<file path="src/rtl/pattern_serializer.sv">
// Word-to-bit serializer: walks a programmable address range of a small pattern
// memory and shifts each word out one bit per clock, LSB- or MSB-first.
module pattern_serializer #(
  parameter int              WIDTH     = 8,
  parameter int              DEPTH     = 16,
  parameter int              AW        = 4,
  parameter int              BW        = 3,
  parameter logic [WIDTH-1:0] INIT_EVEN = 8'hCC,
  parameter logic [WIDTH-1:0] INIT_ODD  = 8'hAA
) (
  input  logic             clock,
  input  logic             clear,
  input  logic             wr_en,
  input  logic [AW-1:0]    wr_addr,
  input  logic [WIDTH-1:0] wr_data,
  input  logic             start,
  input  logic             stop,
  input  logic             loop,
  input  logic             msb_first,
  input  logic [AW-1:0]    first_word,
  input  logic [AW-1:0]    last_word,
  output logic             out,
  output logic             out_valid,
  output logic [AW-1:0]    word_idx,
  output logic [BW-1:0]    bit_idx,
  output logic             busy,
  output logic             done,
  output logic             err,
  output logic [1:0]       dbg_state
);

  typedef enum logic [1:0] {
    IDLE = 2'd0,
    RUN  = 2'd1,
    DONE = 2'd2
  } state_t;

  localparam logic [BW-1:0] LAST_BIT = BW'(WIDTH - 1);

  function automatic logic [DEPTH-1:0][WIDTH-1:0] mem_init();
    logic [DEPTH-1:0][WIDTH-1:0] r;
    for (int i = 0; i < DEPTH; i++) r[i] = (i % 2 == 1) ? INIT_ODD : INIT_EVEN;
    return r;
  endfunction

  // Pattern store has a power-up image but no reset: clear must not erase it.
  logic [DEPTH-1:0][WIDTH-1:0] mem = mem_init();

  state_t          state;
  logic [AW-1:0]   first_q;
  logic [AW-1:0]   last_q;
  logic            msb_q;
  logic [BW-1:0]   sel;
  logic [WIDTH-1:0] cur_word;

  always_ff @(posedge clock) begin
    if (wr_en) mem[wr_addr] <= wr_data;
  end

  // Combinational read so a write to the active word shows up on the next cycle.
  assign cur_word  = mem[word_idx];
  assign sel       = msb_q ? (LAST_BIT - bit_idx) : bit_idx;
  assign out       = out_valid & cur_word[sel];
  assign dbg_state = state;

  always_ff @(posedge clock or posedge clear) begin
    if (clear) begin
      state     <= IDLE;
      word_idx  <= '0;
      bit_idx   <= '0;
      out_valid <= 1'b0;
      busy      <= 1'b0;
      done      <= 1'b0;
      err       <= 1'b0;
      first_q   <= '0;
      last_q    <= '0;
      msb_q     <= 1'b0;
    end else begin
      done <= 1'b0;
      err  <= 1'b0;
      case (state)
        IDLE: begin
          if (start) begin
            if (first_word <= last_word) begin
              first_q   <= first_word;
              last_q    <= last_word;
              msb_q     <= msb_first;
              word_idx  <= first_word;
              bit_idx   <= '0;
              out_valid <= 1'b1;
              busy      <= 1'b1;
              state     <= RUN;
            end else begin
              err <= 1'b1;
            end
          end
        end
        RUN: begin
          // Abort wins over any wrap/loop decision on the same edge.
          if (stop) begin
            out_valid <= 1'b0;
            busy      <= 1'b0;
            state     <= IDLE;
          end else if (bit_idx == LAST_BIT) begin
            bit_idx <= '0;
            if (word_idx == last_q) begin
              if (loop) begin
                word_idx <= first_q;
              end else begin
                out_valid <= 1'b0;
                busy      <= 1'b0;
                done      <= 1'b1;
                state     <= DONE;
              end
            end else begin
              word_idx <= word_idx + 1'b1;
            end
          end else begin
            bit_idx <= bit_idx + 1'b1;
          end
        end
        DONE:    state <= IDLE;
        default: state <= IDLE;
      endcase
    end
  end

endmodule

</file>
<file path="config.mk">
export PLATFORM = asap7
export DESIGN_NAME = pattern_serializer
export DESIGN_NICKNAME = d
export VERILOG_FILES = /design/src/rtl/pattern_serializer.sv
export SDC_FILE = /design/constraint.sdc
export NUM_CORES = 1
export LEC_CHECK = 0
export BUFFER_PORTS_ARGS = -buffer_cell BUFx2_ASAP7_75t_R
export CAP_MARGIN = 20
export CORE_UTILIZATION = 53
export CORNER = BC
export DETAILED_ROUTE_END_ITERATION = 7
export PLACE_DENSITY = 0.73
export SLEW_MARGIN = 20
export SYNTH_ARGS = -nofsm -noshare
export SYNTH_HDL_FRONTEND = slang
export SYNTH_SLANG_ARGS = --single-unit
</file>
<file path="constraint.sdc">
# times in ps, capacitances in fF
create_clock -name clock -period 430 [get_ports clock]
set_input_delay 21.5 -clock clock [delete_from_list [all_inputs] [get_ports clock]]
set_output_delay 21.5 -clock clock [all_outputs]
set_load 3 [all_outputs]
</file>
<file path="asap7_excerpts/config.mk">
# Excerpt of asap7/config.mk
# A value set with ?= is a default, which the design's own settings replace.
export DONT_USE_CELLS          = *x1p*_ASAP7* *xp*_ASAP7*
export DONT_USE_CELLS          += SDF* ICG*
export IO_PLACER_H             ?= M4
export IO_PLACER_V             ?= M5
export MIN_ROUTING_LAYER       ?= M2
export MIN_CLK_ROUTING_LAYER   ?= M4
export MAX_ROUTING_LAYER       ?= M7
</file>
<file path="asap7_excerpts/tech.lef">
# Excerpt of asap7/lef/asap7_tech_1x_201209.lef
LAYER M1
  TYPE ROUTING ;
  DIRECTION VERTICAL ;
  PITCH 0.036 ;
  WIDTH 0.018 ;
END M1
LAYER M2
  TYPE ROUTING ;
  DIRECTION HORIZONTAL ;
  WIDTH 0.018 ;
  PITCH 0.045 0.036 ;
END M2
LAYER M3
  TYPE ROUTING ;
  DIRECTION VERTICAL ;
  PITCH 0.036 ;
  WIDTH 0.018 ;
END M3
LAYER M4
  TYPE ROUTING ;
  DIRECTION HORIZONTAL ;
  PITCH 0.048 ;
  WIDTH 0.024 ;
END M4
LAYER M5
  TYPE ROUTING ;
  DIRECTION VERTICAL ;
  PITCH 0.048 ;
  WIDTH 0.024 ;
END M5
LAYER M6
  TYPE ROUTING ;
  DIRECTION HORIZONTAL ;
  PITCH 0.064 ;
  WIDTH 0.032 ;
END M6
LAYER M7
  TYPE ROUTING ;
  DIRECTION VERTICAL ;
  PITCH 0.064 ;
  WIDTH 0.032 ;
  TYPE ROUTING ;
  DIRECTION VERTICAL ;
END M7
# Excerpt of asap7/lef/asap7sc7p5t_28_R_1x_220121a.lef
SITE asap7sc7p5t
  CLASS CORE ;
  SIZE 0.054 BY 0.270 ;
END asap7sc7p5t
</file>
<file path="asap7_excerpts/setRC.tcl">
# Excerpt of asap7/setRC.tcl
# Resistance in kohm and capacitance in fF, per um of wire. Final timing uses extracted values instead.
set_layer_rc -layer M2 -resistance 4.62311E-02 -capacitance 1.84542E-01
set_layer_rc -layer M3 -resistance 3.63251E-02 -capacitance 1.53955E-01
set_layer_rc -layer M4 -resistance 2.03083E-02 -capacitance 1.89434E-01
set_layer_rc -layer M5 -resistance 1.93005E-02 -capacitance 1.71593E-01
set_layer_rc -layer M6 -resistance 1.18619E-02 -capacitance 1.76146E-01
set_layer_rc -layer M7 -resistance 1.25311E-02 -capacitance 1.47030E-01
set_wire_rc -signal -resistance 3.23151E-02 -capacitance 1.73323E-01
set_wire_rc -clock -resistance 5.13971E-02 -capacitance 1.44549E-01
</file>
<file path="asap7_excerpts/cells.lib">
/* Parts of the Liberty data used for synthesis and timing (excerpt, values as in the source). It
   holds, for a selection of cell families, the type with the most instances after synthesis of run
   1. It also covers part of the worst setup path after synthesis of run 1. Some of that path's arcs
   have their delay table, in full. The other tables are samples, cut to their first index points.
   All files have the units and conditions of the first. Other cells, attributes and tables are
   omitted. */
/* asap7/lib/NLDM/asap7sc7p5t_AO_RVT_FF_nldm_211120.lib.gz */
library (asap7sc7p5t_AO_RVT_FF_nldm_211120) {
  delay_model : table_lookup;
  capacitive_load_unit (1,ff);
  leakage_power_unit : "1pW";
  time_unit : "1ps";
  voltage_unit : "1V";
  nom_temperature : 0;
  nom_voltage : 0.77;
  operating_conditions (PVT_0P77V_0C) {
    process : 1;
    temperature : 0;
    voltage : 0.77;
  }
  power_lut_template (power_template_7x7_x1) {
    variable_1 : input_transition_time;
    variable_2 : total_output_net_capacitance;
  }
  cell (AO21x1_ASAP7_75t_R) {
    area : 0.08748;
    leakage_power () {
      value : 82.0151;
    }
    pin (Y) {
      direction : output;
      function : "(A1 * A2) + (B)";
      internal_power () {
        related_pin : "B";
        when : "(!A1 * !A2)";
        rise_power (power_template_7x7_x1) {
          index_1 ("5, 10");
          index_2 ("0.72, 1.44, 2.88");
          values ( \
            "0.124563, 0.130423, 0.135505", \
            "0.118582, 0.123404, 0.128664" \
          );
        }
      }
    }
    pin (A1) {
      direction : input;
      capacitance : 0.620008;
    }
    pin (A2) {
      direction : input;
      capacitance : 0.634173;
    }
    pin (B) {
      direction : input;
      capacitance : 0.634463;
    }
  }
}
/* asap7/lib/NLDM/asap7sc7p5t_INVBUF_RVT_FF_nldm_220122.lib.gz */
library (asap7sc7p5t_INVBUF_RVT_FF_nldm_211120) {
  lu_table_template (delay_template_7x7_x1) {
    variable_1 : input_net_transition;
    variable_2 : total_output_net_capacitance;
  }
  cell (BUFx6f_ASAP7_75t_R) {
    area : 0.1458;
    pin (Y) {
      direction : output;
      function : "A";
      timing () {
        related_pin : "A";
        timing_sense : positive_unate;
        timing_type : combinational;
        cell_rise (delay_template_7x7_x1) {
          index_1 ("5, 10, 20, 40, 80, 160, 320");
          index_2 ("2.88, 5.76, 11.52, 23.04, 46.08, 92.16, 184.32");
          values ( \
            "11.1796, 12.8783, 15.8158, 21.211, 31.6714, 52.4367, 93.878", \
            "12.7552, 14.4453, 17.3573, 22.7503, 33.1754, 54.0266, 95.4381", \
            "15.2904, 17.0001, 19.9247, 25.3504, 35.7968, 56.5456, 97.9057", \
            "18.7636, 20.5212, 23.5191, 28.9429, 39.4394, 60.216, 101.649", \
            "23.2679, 25.1298, 28.2278, 33.6601, 44.03, 64.9119, 106.453", \
            "28.7549, 30.8306, 34.1025, 39.6278, 50.11, 70.8639, 112.367", \
            "34.8474, 37.2272, 40.9109, 46.8083, 57.3144, 77.7961, 119.399" \
          );
        }
      }
    }
    pin (A) {
      direction : input;
      capacitance : 1.33316;
    }
  }
}
/* asap7/lib/NLDM/asap7sc7p5t_OA_RVT_FF_nldm_211120.lib.gz */
library (asap7sc7p5t_OA_RVT_FF_nldm_211120) {
  lu_table_template (delay_template_7x7_x1) {
    variable_1 : input_net_transition;
    variable_2 : total_output_net_capacitance;
  }
  cell (OA21x2_ASAP7_75t_R) {
    area : 0.10206;
    leakage_power () {
      value : 118.393;
    }
    pin (Y) {
      direction : output;
      function : "(A1 * B) + (A2 * B)";
      timing () {
        related_pin : "A1";
        timing_sense : positive_unate;
        timing_type : combinational;
        cell_rise (delay_template_7x7_x1) {
          index_1 ("5, 10, 20, 40, 80, 160, 320");
          index_2 ("1.44, 2.88, 5.76, 11.52, 23.04, 46.08, 92.16");
          values ( \
            "15.7801, 18.3333, 22.7067, 30.6648, 46.0091, 76.4574, 137.218", \
            "17.2546, 19.8084, 24.1784, 32.1385, 47.4927, 77.9388, 138.706", \
            "20.0816, 22.6091, 26.9702, 34.9336, 50.287, 80.7305, 141.501", \
            "24.225, 26.8158, 31.2289, 39.2793, 54.6635, 85.1009, 145.87", \
            "29.7245, 32.3504, 36.7253, 44.8101, 60.2376, 90.7811, 151.581", \
            "36.7667, 39.6099, 44.1351, 52.1451, 67.4722, 97.9856, 158.933", \
            "45.6464, 48.9037, 53.8097, 61.9531, 77.3175, 107.738, 168.625" \
          );
        }
      }
    }
    pin (A1) {
      direction : input;
      capacitance : 0.618357;
    }
    pin (A2) {
      direction : input;
      capacitance : 0.64849;
    }
    pin (B) {
      direction : input;
      capacitance : 0.636321;
    }
  }
}
/* asap7/lib/NLDM/asap7sc7p5t_SEQ_RVT_FF_nldm_220123.lib */
library (asap7sc7p5t_SEQ_RVT_FF_nldm_220123) {
  power_lut_template (passive_power_template_7x1) {
    variable_1 : input_transition_time;
  }
  cell (DFFHQNx1_ASAP7_75t_R) {
    area : 0.2916;
    leakage_power () {
      value : 150.698;
    }
    pin (QN) {
      direction : output;
      function : "IQN";
    }
    pin (CLK) {
      direction : input;
      capacitance : 0.52201;
      internal_power () {
        when : "(!D * !QN)";
        fall_power (passive_power_template_7x1) {
          index_1 ("5, 10");
          values ( \
            "0.729938, 0.724046" \
          );
        }
      }
    }
    pin (D) {
      direction : input;
      capacitance : 0.62135;
    }
    ff (IQN,IQNN) {
      clocked_on : "CLK";
      next_state : "!D";
    }
  }
}
</file>
# --- Use of the excerpt's cells after synthesis of run 1 ---
synth_cells_by_type:
  columns: ["cell_type", "n", "total_area_um2"]
  rows:
  - ["DFFHQNx1", 128, 37.325]
  - ["AO21x1", 106, 9.273]
  - ["OA21x2", 81, 8.267]
  - ["BUFx6f", 3, 0.437]
  - ["other types (34)", 431, 46.758]
  - ["all cells", 749, 102.060]

# --- Slew, load and delay along the worst setup path after synthesis of run 1 ---
# OpenSTA, ideal clock, no wires.
synth_path_start:
  kind: "register -> output"
  launch_clock_arrival_ps: 0.0
synth_path_arcs:
  columns: ["cell_type", "arc", "edges", "input_transition_ps", "load_fF", "cell_delay_ps"]
  rows:
  - ["DFFASRHQNx1", "CLK->QN", "rise->rise", 0.0, 1.33, 38.4]
  - ["BUFx6f", "A->Y", "rise->rise", 17.7, 9.53, 18.3]
  - ["INVx5", "A->Y", "rise->fall", 13.1, 8.38, 9.1]
  - ["AND2x2", "A->Y", "fall->fall", 11.6, 3.47, 20.1]
  - ["BUFx3", "A->Y", "fall->fall", 12.1, 5.60, 18.6]
  - ["AO222x2", "B1->Y", "fall->fall", 12.6, 0.95, 30.1]
  - ["OA221x2", "A1->Y", "fall->fall", 10.0, 1.22, 27.0]
  - ["OAI21x1", "A1->Y", "fall->rise", 9.5, 0.61, 8.7]
  - ["OA21x2", "A1->Y", "rise->rise", 10.4, 0.48, 15.7]
  - ["AO33x2", "A2->Y", "rise->rise", 6.0, 3.00, 26.3]
synth_capture:
  arrival_ps: 212.4
  required_ps: 408.5
  path_slack_ps: 196.1

==> results of run 1 <==
-- where the power goes --
group	internal [mW]	leakage [nW]	total (mW)	switching [mW]
Combinational	0.477	37.4	0.888	0.411
Clock	0.334	5.55	0.580	0.246
Sequential	0.724	21.3	0.847	0.123
-- flip-flops by register name, indices dropped and copies added (netlist names) --
| signal | flops |
|---|---|
| mem | 128 |
| bit_idx | 3 |
| err | 1 |
| first_q | 4 |
| last_q | 4 |
| dbg_state | 2 |
| msb_q | 1 |
| done | 1 |
| busy | 1 |
| word_idx | 4 |
-- worst max-delay path: stages, from the launching register on --
cell                     delay [ps]
DFFASRHQNx1_ASAP7_75t_R          86
NOR2x1_ASAP7_75t_R               76
AO222x2_ASAP7_75t_R              46
OA221x2_ASAP7_75t_R              28
OAI21x1_ASAP7_75t_R               9
OA21x2_ASAP7_75t_R               16
AO33x2_ASAP7_75t_R               22
BUFx2_ASAP7_75t_R                17
-- cell usage in the layout (no fill, tap or decap), types with 3 or more instances in the layout --
| cell | synthesis | layout |
|---|---|---|
| AND3x1_ASAP7_75t_R | 13 | 13 |
| AOI21x1_ASAP7_75t_R | 3 | 3 |
| AO22x1_ASAP7_75t_R | 9 | 9 |
| BUFx2_ASAP7_75t_R | 53 | 81 |
| INVx5_ASAP7_75t_R | 1 | 3 |
| XNOR2x2_ASAP7_75t_R | 3 | 3 |
| AND2x2_ASAP7_75t_R | 24 | 24 |
| OAI21x1_ASAP7_75t_R | 3 | 3 |
| OA211x2_ASAP7_75t_R | 12 | 12 |
| XOR2x2_ASAP7_75t_R | 6 | 6 |
| AO32x1_ASAP7_75t_R | 5 | 5 |
| AO21x1_ASAP7_75t_R | 106 | 106 |
| OR2x2_ASAP7_75t_R | 9 | 9 |
| INVx3_ASAP7_75t_R | 1 | 3 |
| NAND2x1_ASAP7_75t_R | 81 | 81 |
| DFFHQNx1_ASAP7_75t_R | 128 | 128 |
| AND4x1_ASAP7_75t_R | 6 | 6 |
| BUFx3_ASAP7_75t_R | 3 | 3 |
| OR4x1_ASAP7_75t_R | 8 | 8 |
| TIEHIx1_ASAP7_75t_R | 1 | 21 |
| AOI221x1_ASAP7_75t_R | 3 | 3 |
| DFFASRHQNx1_ASAP7_75t_R | 21 | 21 |
| OA21x2_ASAP7_75t_R | 81 | 81 |
| INVx6_ASAP7_75t_R | 0 | 3 |
| INVx1_ASAP7_75t_R | 29 | 29 |
| NOR2x1_ASAP7_75t_R | 80 | 80 |
| AO221x1_ASAP7_75t_R | 31 | 31 |
| OR3x1_ASAP7_75t_R | 13 | 13 |
| BUFx10_ASAP7_75t_R | 0 | 16 |
-- stage by stage --
step	instances	hold WS (ps)
final	927	1.94
after global routing	927	1.25
after CTS	925	0.189
after detailed placement	854	36.5
after global placement	854	36.7
after floorplan	769	20.3
-- layer usage --
layer  share of wire, %  routed length (um)
M2                   37                 826
M3                   51                1120
M4                   10                 231
M5                  1.4                  30
M6                    0                   0
M7                    0                   0
-- logic make-up after synthesis --
kind of cell | Yosys count
DFF | 149
other | 1
AOI/OAI and AO/OA | 262
xor gates and xnor gates | 9
and+or+nand+nor | 237
buffers and inverters | 91
-- repair_timing --
action                                 CTS  global route
endpoints found under the hold margin  167             2
setup endpoints to repair                0             0
hold buffers                            39             2
-- how the worst max path moves through the flow --
stage	start	endpoint	slack [ps]	cells after the start
2_1_floorplan	word_idx[0]	out	196	9
3_3_place_gp	word_idx[0]	out	107	7
3_5_place_dp	word_idx[0]	out	106	7
4_1_cts	word_idx[0]	out	37	7
5_1_grt	word_idx[0]	out	26	7
6_report	word_idx[0]	out	35	7
-- cell type report --
| type | count | share of cell area (%) |
|---|---|---|
| multi-input combinational | 508 | 44.3 |
| sequential | 149 | 39.7 |
| timing repair buffer | 84 | 5.40 |
| clock buffer | 21 | 4.13 |
| tap | 102 | 2.61 |
| clock inverter | 11 | 1.79 |
| inverter | 31 | 1.26 |
| tie | 21 | 0.805 |
==> impl_metrics.toml, run 1 <==
[global_route]
grt_start_max_net_pins = 26
grtUsagem4_pct = 2.95
grt_remaining_overflow = 0
busiest_layer = "M2"
global_route_usage_sum_pct = 10.8
via_count_of_the_first_global_routing_pass = 6532
global_routing_usage_on_m2_pct = 25.4
grt_use_m3_pct = 22.5
grt_first_pass_wirelength_um = 3410

[setup_path]
end_kind = "output port"
reg2reg_start = "word_idx[0]"
reg2regPathDepth = 7
path_class = "flop to output port"
cp.arrival_ps = 373
critical_path_peak_fanout = 25
r2r_slack_ps = 138
reg2reg_to = "word_idx[3]"
critical_path_required_ps = 409
critical_path_start_type = "flop"

[route]
vias_per_cell = 7.80
route.antenna.remaining_nets = 0
routed_len_inst_um = 2.39
via_count = 7231
firstDrtPassIters = 4
post-route-drc-count = 0
routed_wirelength_um = 2210
dr.first_iter.drc_count = 205

[floorplanning]
fp.dieArea_sq_um = 252
die-width_um = 15.9
rows = 51
initial_standard_cell_utilization_of_the_core_pct = 53.6
die-height_um = 15.9
floorplan.core_area_sq_um = 190
boundaryPins = 41

[timing]
share_of_the_clock_period_used_by_the_worst_path_pct = 91.8
final.setup_skew_ps = 3.56
grt_setup_unrepaired = "false"
timing.final.max_slew_violations = 0
final_hold_viol_count = 0
setup_violations = 0
final_tns_setup_ps = 0
timing.fmax_ghz = 2.53
max_slew.worst_pin.slew_ps = 136
timing.slew.headroom_pct = 57.5
period_minus_slack_ps = 395
final_critical_path_setup_slack_ps = 35.5

[hold_path]
hold-path-endpoint = "word_idx[0]"
worst_hold_launch = "first_word[0]"
hold-path-cell-count = 5
holdCritPathClass = "input port to flop"

[cells_and_area]
seqCellArea_sq_um = 45.3
nNetsFinal = 839
antenna-diode-count = 0
area_overhead_of_the_layout_relative_to_synthesis_pct = 11.8
finalInstanceArea_sq_um = 114
fraction_of_final_layout_cells_sized_beyond_drive_strength_1_pct = 31.6
multi_input_gate_area_in_the_final_layout_sq_um = 50.6
post-route-util_pct = 60.0
fill_cells = 907

[clock_tree]
clkLatencyLatePin_ps = 63
post_cts_resize_count = 0
cts.repair_timing.setup_buffer_count = 0
tritoncts = "built"
cts_max_path_buffers = 2
tritoncts.num_buffers = 17
htree_num_levels = 4
root_buffer = "BUFx4_ASAP7_75t_R"
clk_pin_slew_worst_paths_ps = 13
numClockSinks = 149

[run_status]
run_status = "finished, final reports clean"

[placement]
hpwlAfterDp_um = 1440
detailedPlace.worstSlack_ps = 106
gpl.final_weighted_congestion = 0.592
detailed_place.area_sq_um = 104
portBuffers = 40

[logic_synthesis]
postSynthRegisterBits = 149
synth-async-reset-ratio_pct = 14.1
synth_cell_types = 38
synth.avg_cell_area_sq_um = 0.136
synthFlopType = "DFFHQNx1_ASAP7_75t_R"
sequential_element_share_of_the_synthesized_area_pct = 44.4
area_share_of_the_largest_cell_type_after_synthesis_pct = 36.6
synth_cells = 749
post-synth-top-count-cell = "DFFHQNx1_ASAP7_75t_R"
synth_simple_gate_area_share_pct = 20.6
synth_compound_gate_area_share_pct = 27.5
synth_top_cell_by_area = "DFFHQNx1_ASAP7_75t_R"
yosys.area_share.adder_pct = 0
yosysWarnings = 1
mappedNetlistArea_sq_um = 102
synth_top_cells_by_count = "DFFHQNx1_ASAP7_75t_R (128), AO21x1_ASAP7_75t_R (106), NAND2x1_ASAP7_75t_R (81), OA21x2_ASAP7_75t_R (81), NOR2x1_ASAP7_75t_R (80)"
synth_xor_area_share_pct = 1.41
dominant_combinational_cell_family_by_area_after_synthesis = "compound AO/OA/AOI/OAI gates"
synth_area_leaders = "DFFHQNx1_ASAP7_75t_R (37%), AO21x1_ASAP7_75t_R (9.1%), OA21x2_ASAP7_75t_R (8.1%)"

[power]
power_leakage_nw = 64.3
vdd.ir_drop.worst_v = 0.00570
power.density_cell_area_nw_per_um2 = 20300
power.total_mw = 2.31

[run]
drv.max_cap_violation_count = 0
No activity file was read; power rests on OpenSTA's default activity.
==> run 2, diff against run 1 <==
- CELL_PAD_IN_SITES_DETAIL_PLACEMENT: default -> 0
- CELL_PAD_IN_SITES_GLOBAL_PLACEMENT: default -> 2
- CORE_UTILIZATION: 53 -> 45
- PLACE_DENSITY: 0.73 -> default
- PLACE_DENSITY_LB_ADDON: default -> 0.1
==> run 2 against run 1 <==
The run now ends with hold timing unresolved. Total power about the same. Critical path type unchanged. Clock-buffer cell count grew 2. Largest power group unchanged. Critical endpoint unchanged. Via count fell by 0.91%.
==> impl_metrics.toml, run 2 (synthesized netlist as in run 1, its figures left out) <==
[timing]
share_of_the_clock_period_used_by_the_worst_path_pct = 86.6
timing.fmax_ghz = 2.69
final.setup_skew_ps = 4.61
timing.final.max_slew_violations = 0
grt_setup_unrepaired = "false"
final_critical_path_setup_slack_ps = 57.6
final_tns_setup_ps = 0
fin_hold_ws_ps = -0.850
period_minus_slack_ps = 372
setup_violations = 0
timing.slew.headroom_pct = 56.0
max_slew.worst_pin.slew_ps = 141
final_hold_viol_count = 1

[setup_path]
cp.arrival_ps = 351
critical_path_required_ps = 409
end_kind = "output port"
critical_path_peak_fanout = 24
path_class = "flop to output port"
critical_path_start_type = "flop"

[route]
firstDrtPassIters = 3
route.m4.wl_um = 167
via_count = 7165
vias_per_cell = 7.64
route.antenna.remaining_nets = 0
post-route-drc-count = 0
m3_length_um = 1130
m2_length_um = 981
routed_len_inst_um = 2.45
dr.first_iter.drc_count = 98
routed_wirelength_um = 2300

[cells_and_area]
fraction_of_final_layout_cells_sized_beyond_drive_strength_1_pct = 31.9
most-common-layout-cells = "DFFHQNx1_ASAP7_75t_R (128), AO21x1_ASAP7_75t_R (106), BUFx2_ASAP7_75t_R (83), NAND2x1_ASAP7_75t_R (81), OA21x2_ASAP7_75t_R (81)"
post-route-util_pct = 51.2
area_overhead_of_the_layout_relative_to_synthesis_pct = 11.8
registers.top_by_ff_count = "mem"
fill_cells = 1156
largest_reg_flops = 128
antenna-diode-count = 0
nNetsFinal = 842
layout.cells.most_common = "DFFHQNx1_ASAP7_75t_R"

[clock_tree]
htree_num_levels = 4
root_buffer = "BUFx4_ASAP7_75t_R"
cts.repair_timing.setup_buffer_count = 0
numClockSinks = 149
clk_pin_slew_worst_paths_ps = 13
cts_max_path_buffers = 2
clkLatencyLatePin_ps = 63
tritoncts.num_buffers = 17
tritoncts = "built"

[power]
vdd.ir_drop.worst_v = 0.00428
power.density_cell_area_nw_per_um2 = 20300
power_leakage_nw = 64.4
power.total_mw = 2.32

[run_status]
run_status = "finished, violations left"
violations = "hold timing"

[floorplanning]
floorplan.core_area_sq_um = 223
initial_standard_cell_utilization_of_the_core_pct = 45.8
die-height_um = 17.1
die-width_um = 17.1
rows = 55
boundaryPins = 41
fp.dieArea_sq_um = 291

[placement]
portBuffers = 40
gpl.final_weighted_congestion = 0.560
hpwlAfterDp_um = 1560
detailedPlace.worstSlack_ps = 126

[global_route]
grt_start_max_net_pins = 28
grt_first_pass_wirelength_um = 3520
via_count_of_the_first_global_routing_pass = 6397
global_route_usage_sum_pct = 9.85
grt_remaining_overflow = 0

[run]
drv.max_cap_violation_count = 0

[hold_path]
holdCritPathClass = "input port to async pin"
run 2: what timing repair did:
| item | 4_1_cts | 5_1_grt |
|---|---|---|
| hold buffers | 40 | 3 |
| hold endpoints to repair | 158 | 3 |
| resized for setup | 0 | 0 |
run 2: per-layer routing:
layer  share of wire [%]  vias to the layer above  global-route usage, %
M5                   1.1                        0                   1.57
M4                   7.3                       25                   2.44
M3                    49                      350                   20.0
M2                    43                     4074                   23.8
M6                     0                        0                      0
M7                     0                        -                      0
M1                     -                     2716                      -
run 2: cell type report:
cell class | count | area, sq um | share of cell area, %
multi-input cells | 508 | 50.6 | 44.3
flip-flops and latches | 149 | 45.3 | 39.7
inverters | 31 | 1.44 | 1.26
clock inverters | 9 | 1.34 | 1.18
well taps | 110 | 3.21 | 2.81
tie cells | 21 | 0.919 | 0.805
clock buffers | 23 | 4.94 | 4.33
repair buffers | 87 | 6.40 | 5.61
run 2: path summary, 6_finish.rpt:
check	start	to	slack [ps]	depth (start not counted)
min in group clock	wr_data[2]	mem[122]	4	3
worst min register to register	busy	busy	42	1
max in group asynchronous	clear	bit_idx[2]	398	3
worst min-delay path	clear	last_q[3]	-0.8	3
worst max register to register	word_idx[0]	word_idx[3]	140	7
worst max-delay path	word_idx[0]	out	58	8
run 2: through the flow:
stage / instances / cell area (sq um)
finish: 938 / 114
detailed placement: 863 / 105
CTS: 935 / 114
global placement: 863 / 105
global route: 938 / 114
floorplan: 769 / 103
run 2: worst max-delay path, stage by stage, from the launching register on:
cell	delay (ps)
DFFASRHQNx1_ASAP7_75t_R	86
INVx5_ASAP7_75t_R	19
AND2x2_ASAP7_75t_R	43
AO222x2_ASAP7_75t_R	40
OA221x2_ASAP7_75t_R	29
OAI21x1_ASAP7_75t_R	9
OA21x2_ASAP7_75t_R	16
AO33x2_ASAP7_75t_R	23
BUFx2_ASAP7_75t_R	17
run 2: where the power goes:
group          internal, mW  switching, mW  leakage [nW]  total (mW)
clock network         0.340          0.232          5.48       0.572
logic                 0.479          0.425          37.6       0.904
registers             0.724          0.116          21.3       0.840
total                  1.54          0.773          64.4        2.32
==> run 3, diff against run 2 <==
- CORE_UTILIZATION: 45 -> 46
- CTS_BUF_LIST: default -> BUFx8_ASAP7_75t_R
==> run 3 against run 2 <==
Critical endpoint unchanged. Combinational power shrank 3.3%. Routed wire length shrank 1.0%. The run now ends clean. Largest cell class unchanged. Maximum frequency shrank 3.8%. Clock-buffer cell count down 4. Critical path type unchanged. Clock power shrank 20%. Sequential cell count unchanged. Non-clock buffer count down 25. Total power fell by 5.8%. First-iteration DRC count increased by 61%. Sequential power is 1% higher.
==> impl_metrics.toml, run 3 (synthesized netlist as in run 1, its figures left out) <==
[floorplanning]
rows = 54
die-height_um = 16.9
floorplan.core_area_sq_um = 217
fp.dieArea_sq_um = 285
initial_standard_cell_utilization_of_the_core_pct = 47.1
die-width_um = 16.9
boundaryPins = 41

[clock_tree]
clkLatencyLatePin_ps = 49
root_buffer = "BUFx8_ASAP7_75t_R"
clk_pin_slew_worst_paths_ps = 14
tritoncts = "built"
numClockSinks = 149
tritoncts.num_buffers = 17
htree_num_levels = 4
cts.repair_timing.setup_buffer_count = 0
cts_max_path_buffers = 2

[global_route]
grt_first_pass_wirelength_um = 3470
via_count_of_the_first_global_routing_pass = 6178
global_route_usage_sum_pct = 9.82
grt_remaining_overflow = 0
grt_start_max_net_pins = 26

[cells_and_area]
seqCellArea_sq_um = 45.3
multi_input_gate_area_in_the_final_layout_sq_um = 50.6
fill_cells = 1089
fraction_of_final_layout_cells_sized_beyond_drive_strength_1_pct = 29.8
layout.cells.most_common = "DFFHQNx1_ASAP7_75t_R"
antenna-diode-count = 0
nNetsFinal = 817
largest_reg_flops = 128
most-common-layout-cells = "DFFHQNx1_ASAP7_75t_R (128), AO21x1_ASAP7_75t_R (106), NAND2x1_ASAP7_75t_R (81), OA21x2_ASAP7_75t_R (81), NOR2x1_ASAP7_75t_R (80)"
registers.top_by_ff_count = "mem"
area_overhead_of_the_layout_relative_to_synthesis_pct = 9.66

[timing]
timing.slew.headroom_pct = 57.1
max_slew.worst_pin.slew_ps = 137
timing.fmax_ghz = 2.58
final_tns_setup_ps = 0
share_of_the_clock_period_used_by_the_worst_path_pct = 90.0
final_hold_viol_count = 0
timing.final.max_slew_violations = 0
setup_violations = 0
period_minus_slack_ps = 387
final.setup_skew_ps = 3.37
grt_setup_unrepaired = "false"

[power]
power.density_cell_area_nw_per_um2 = 19500
power_leakage_nw = 61.7
power.total_mw = 2.18
vdd.ir_drop.worst_v = 0.00433

[setup_path]
startpoint = "word_idx[0]"
end_kind = "output port"
critical_path_required_ps = 409
critical_path_peak_fanout = 25
reg2reg_start = "word_idx[1]"
path_class = "flop to output port"
critical_path_start_type = "flop"
cp.arrival_ps = 366

[run_status]
run_status = "finished, final reports clean"

[placement]
portBuffers = 40
hpwlAfterDp_um = 1580
gpl.final_weighted_congestion = 0.567

[route]
m3_length_um = 1090
route.antenna.remaining_nets = 0
routed_len_inst_um = 2.50
route.m4.wl_um = 181
routed_wirelength_um = 2280
post-route-drc-count = 0
m2_length_um = 966
dr.first_iter.drc_count = 158
via_count = 7032
vias_per_cell = 7.72
firstDrtPassIters = 4

[run]
drv.max_cap_violation_count = 0

[hold_path]
worst_hold_launch = "first_word[0]"
holdCritPathClass = "input port to flop"
[run 3: changes by cell type in the layout (fill, tap and decap cells not counted), sizes merged]
| cell | previous run | this run |
|---|---|---|
| CKINVDC | 2 | 6 |
| BUF | 110 | 81 |
[run 3: metal layers]
layer	up-vias	share of wire [%]	track usage, %
M7	-	0	0
M1	2666	-	-
M2	3979	42	24.2
M4	41	7.9	2.11
M6	0	0	0
M3	346	48	19.2
M5	0	1.8	2.33
[run 3: timing repair]
| action | CTS | global route |
|---|---|---|
| resized for setup | 0 | 0 |
| hold buffers | 17 | 2 |
| endpoints found under the hold margin | 13 | 2 |
[run 3: power breakdown]
part / internal [mW] / switching [mW] / total (mW) / leakage, nW
combinational: 0.470 / 0.404 / 0.874 / 36.4
sequential: 0.723 / 0.128 / 0.851 / 21.3
clock: 0.224 / 0.233 / 0.457 / 3.99
[run 3: cell type report]
cell class | count | area share (%)
clock buffer | 19 | 2.97
tap | 108 | 2.81
tie | 21 | 0.821
clock inverter | 13 | 2.34
sequential | 149 | 40.5
timing repair buffer | 62 | 4.08
multi-input combinational | 508 | 45.2
inverter | 31 | 1.29
[run 3: critical path: stages (launching register included)]
cell and delay [ps]:
DFFASRHQNx1_ASAP7_75t_R 87, NOR2x1_ASAP7_75t_R 78, AO222x2_ASAP7_75t_R 46, OA221x2_ASAP7_75t_R 28
OAI21x1_ASAP7_75t_R 9, OA21x2_ASAP7_75t_R 16, AO33x2_ASAP7_75t_R 23, BUFx2_ASAP7_75t_R 18
[run 3: worst paths after layout]
kind	endpoint	slack, ps	depth (start not counted)
max	out	43	7
min	first_q[0]	1	4
max reg2reg	word_idx[3]	122	8
min reg2reg	first_q[0]	42	1
max in group asynchronous	bit_idx[0]	401	2
min in group asynchronous	last_q[3]	4	2
[run 3: stage by stage]
step                utilization [%]  hold slack (ps)  std cells  instance area [sq um]  setup WS [ps]
floorplan                         -             20.3        769                    103            196
global placement               48.3             36.9        860                    105            104
detailed placement             48.3             36.7        860                    105            101
CTS                            51.6            0.764        909                    112           47.6
global route                   51.7            0.438        911                    112           34.4
finish                         51.7             1.46        911                    112           42.8
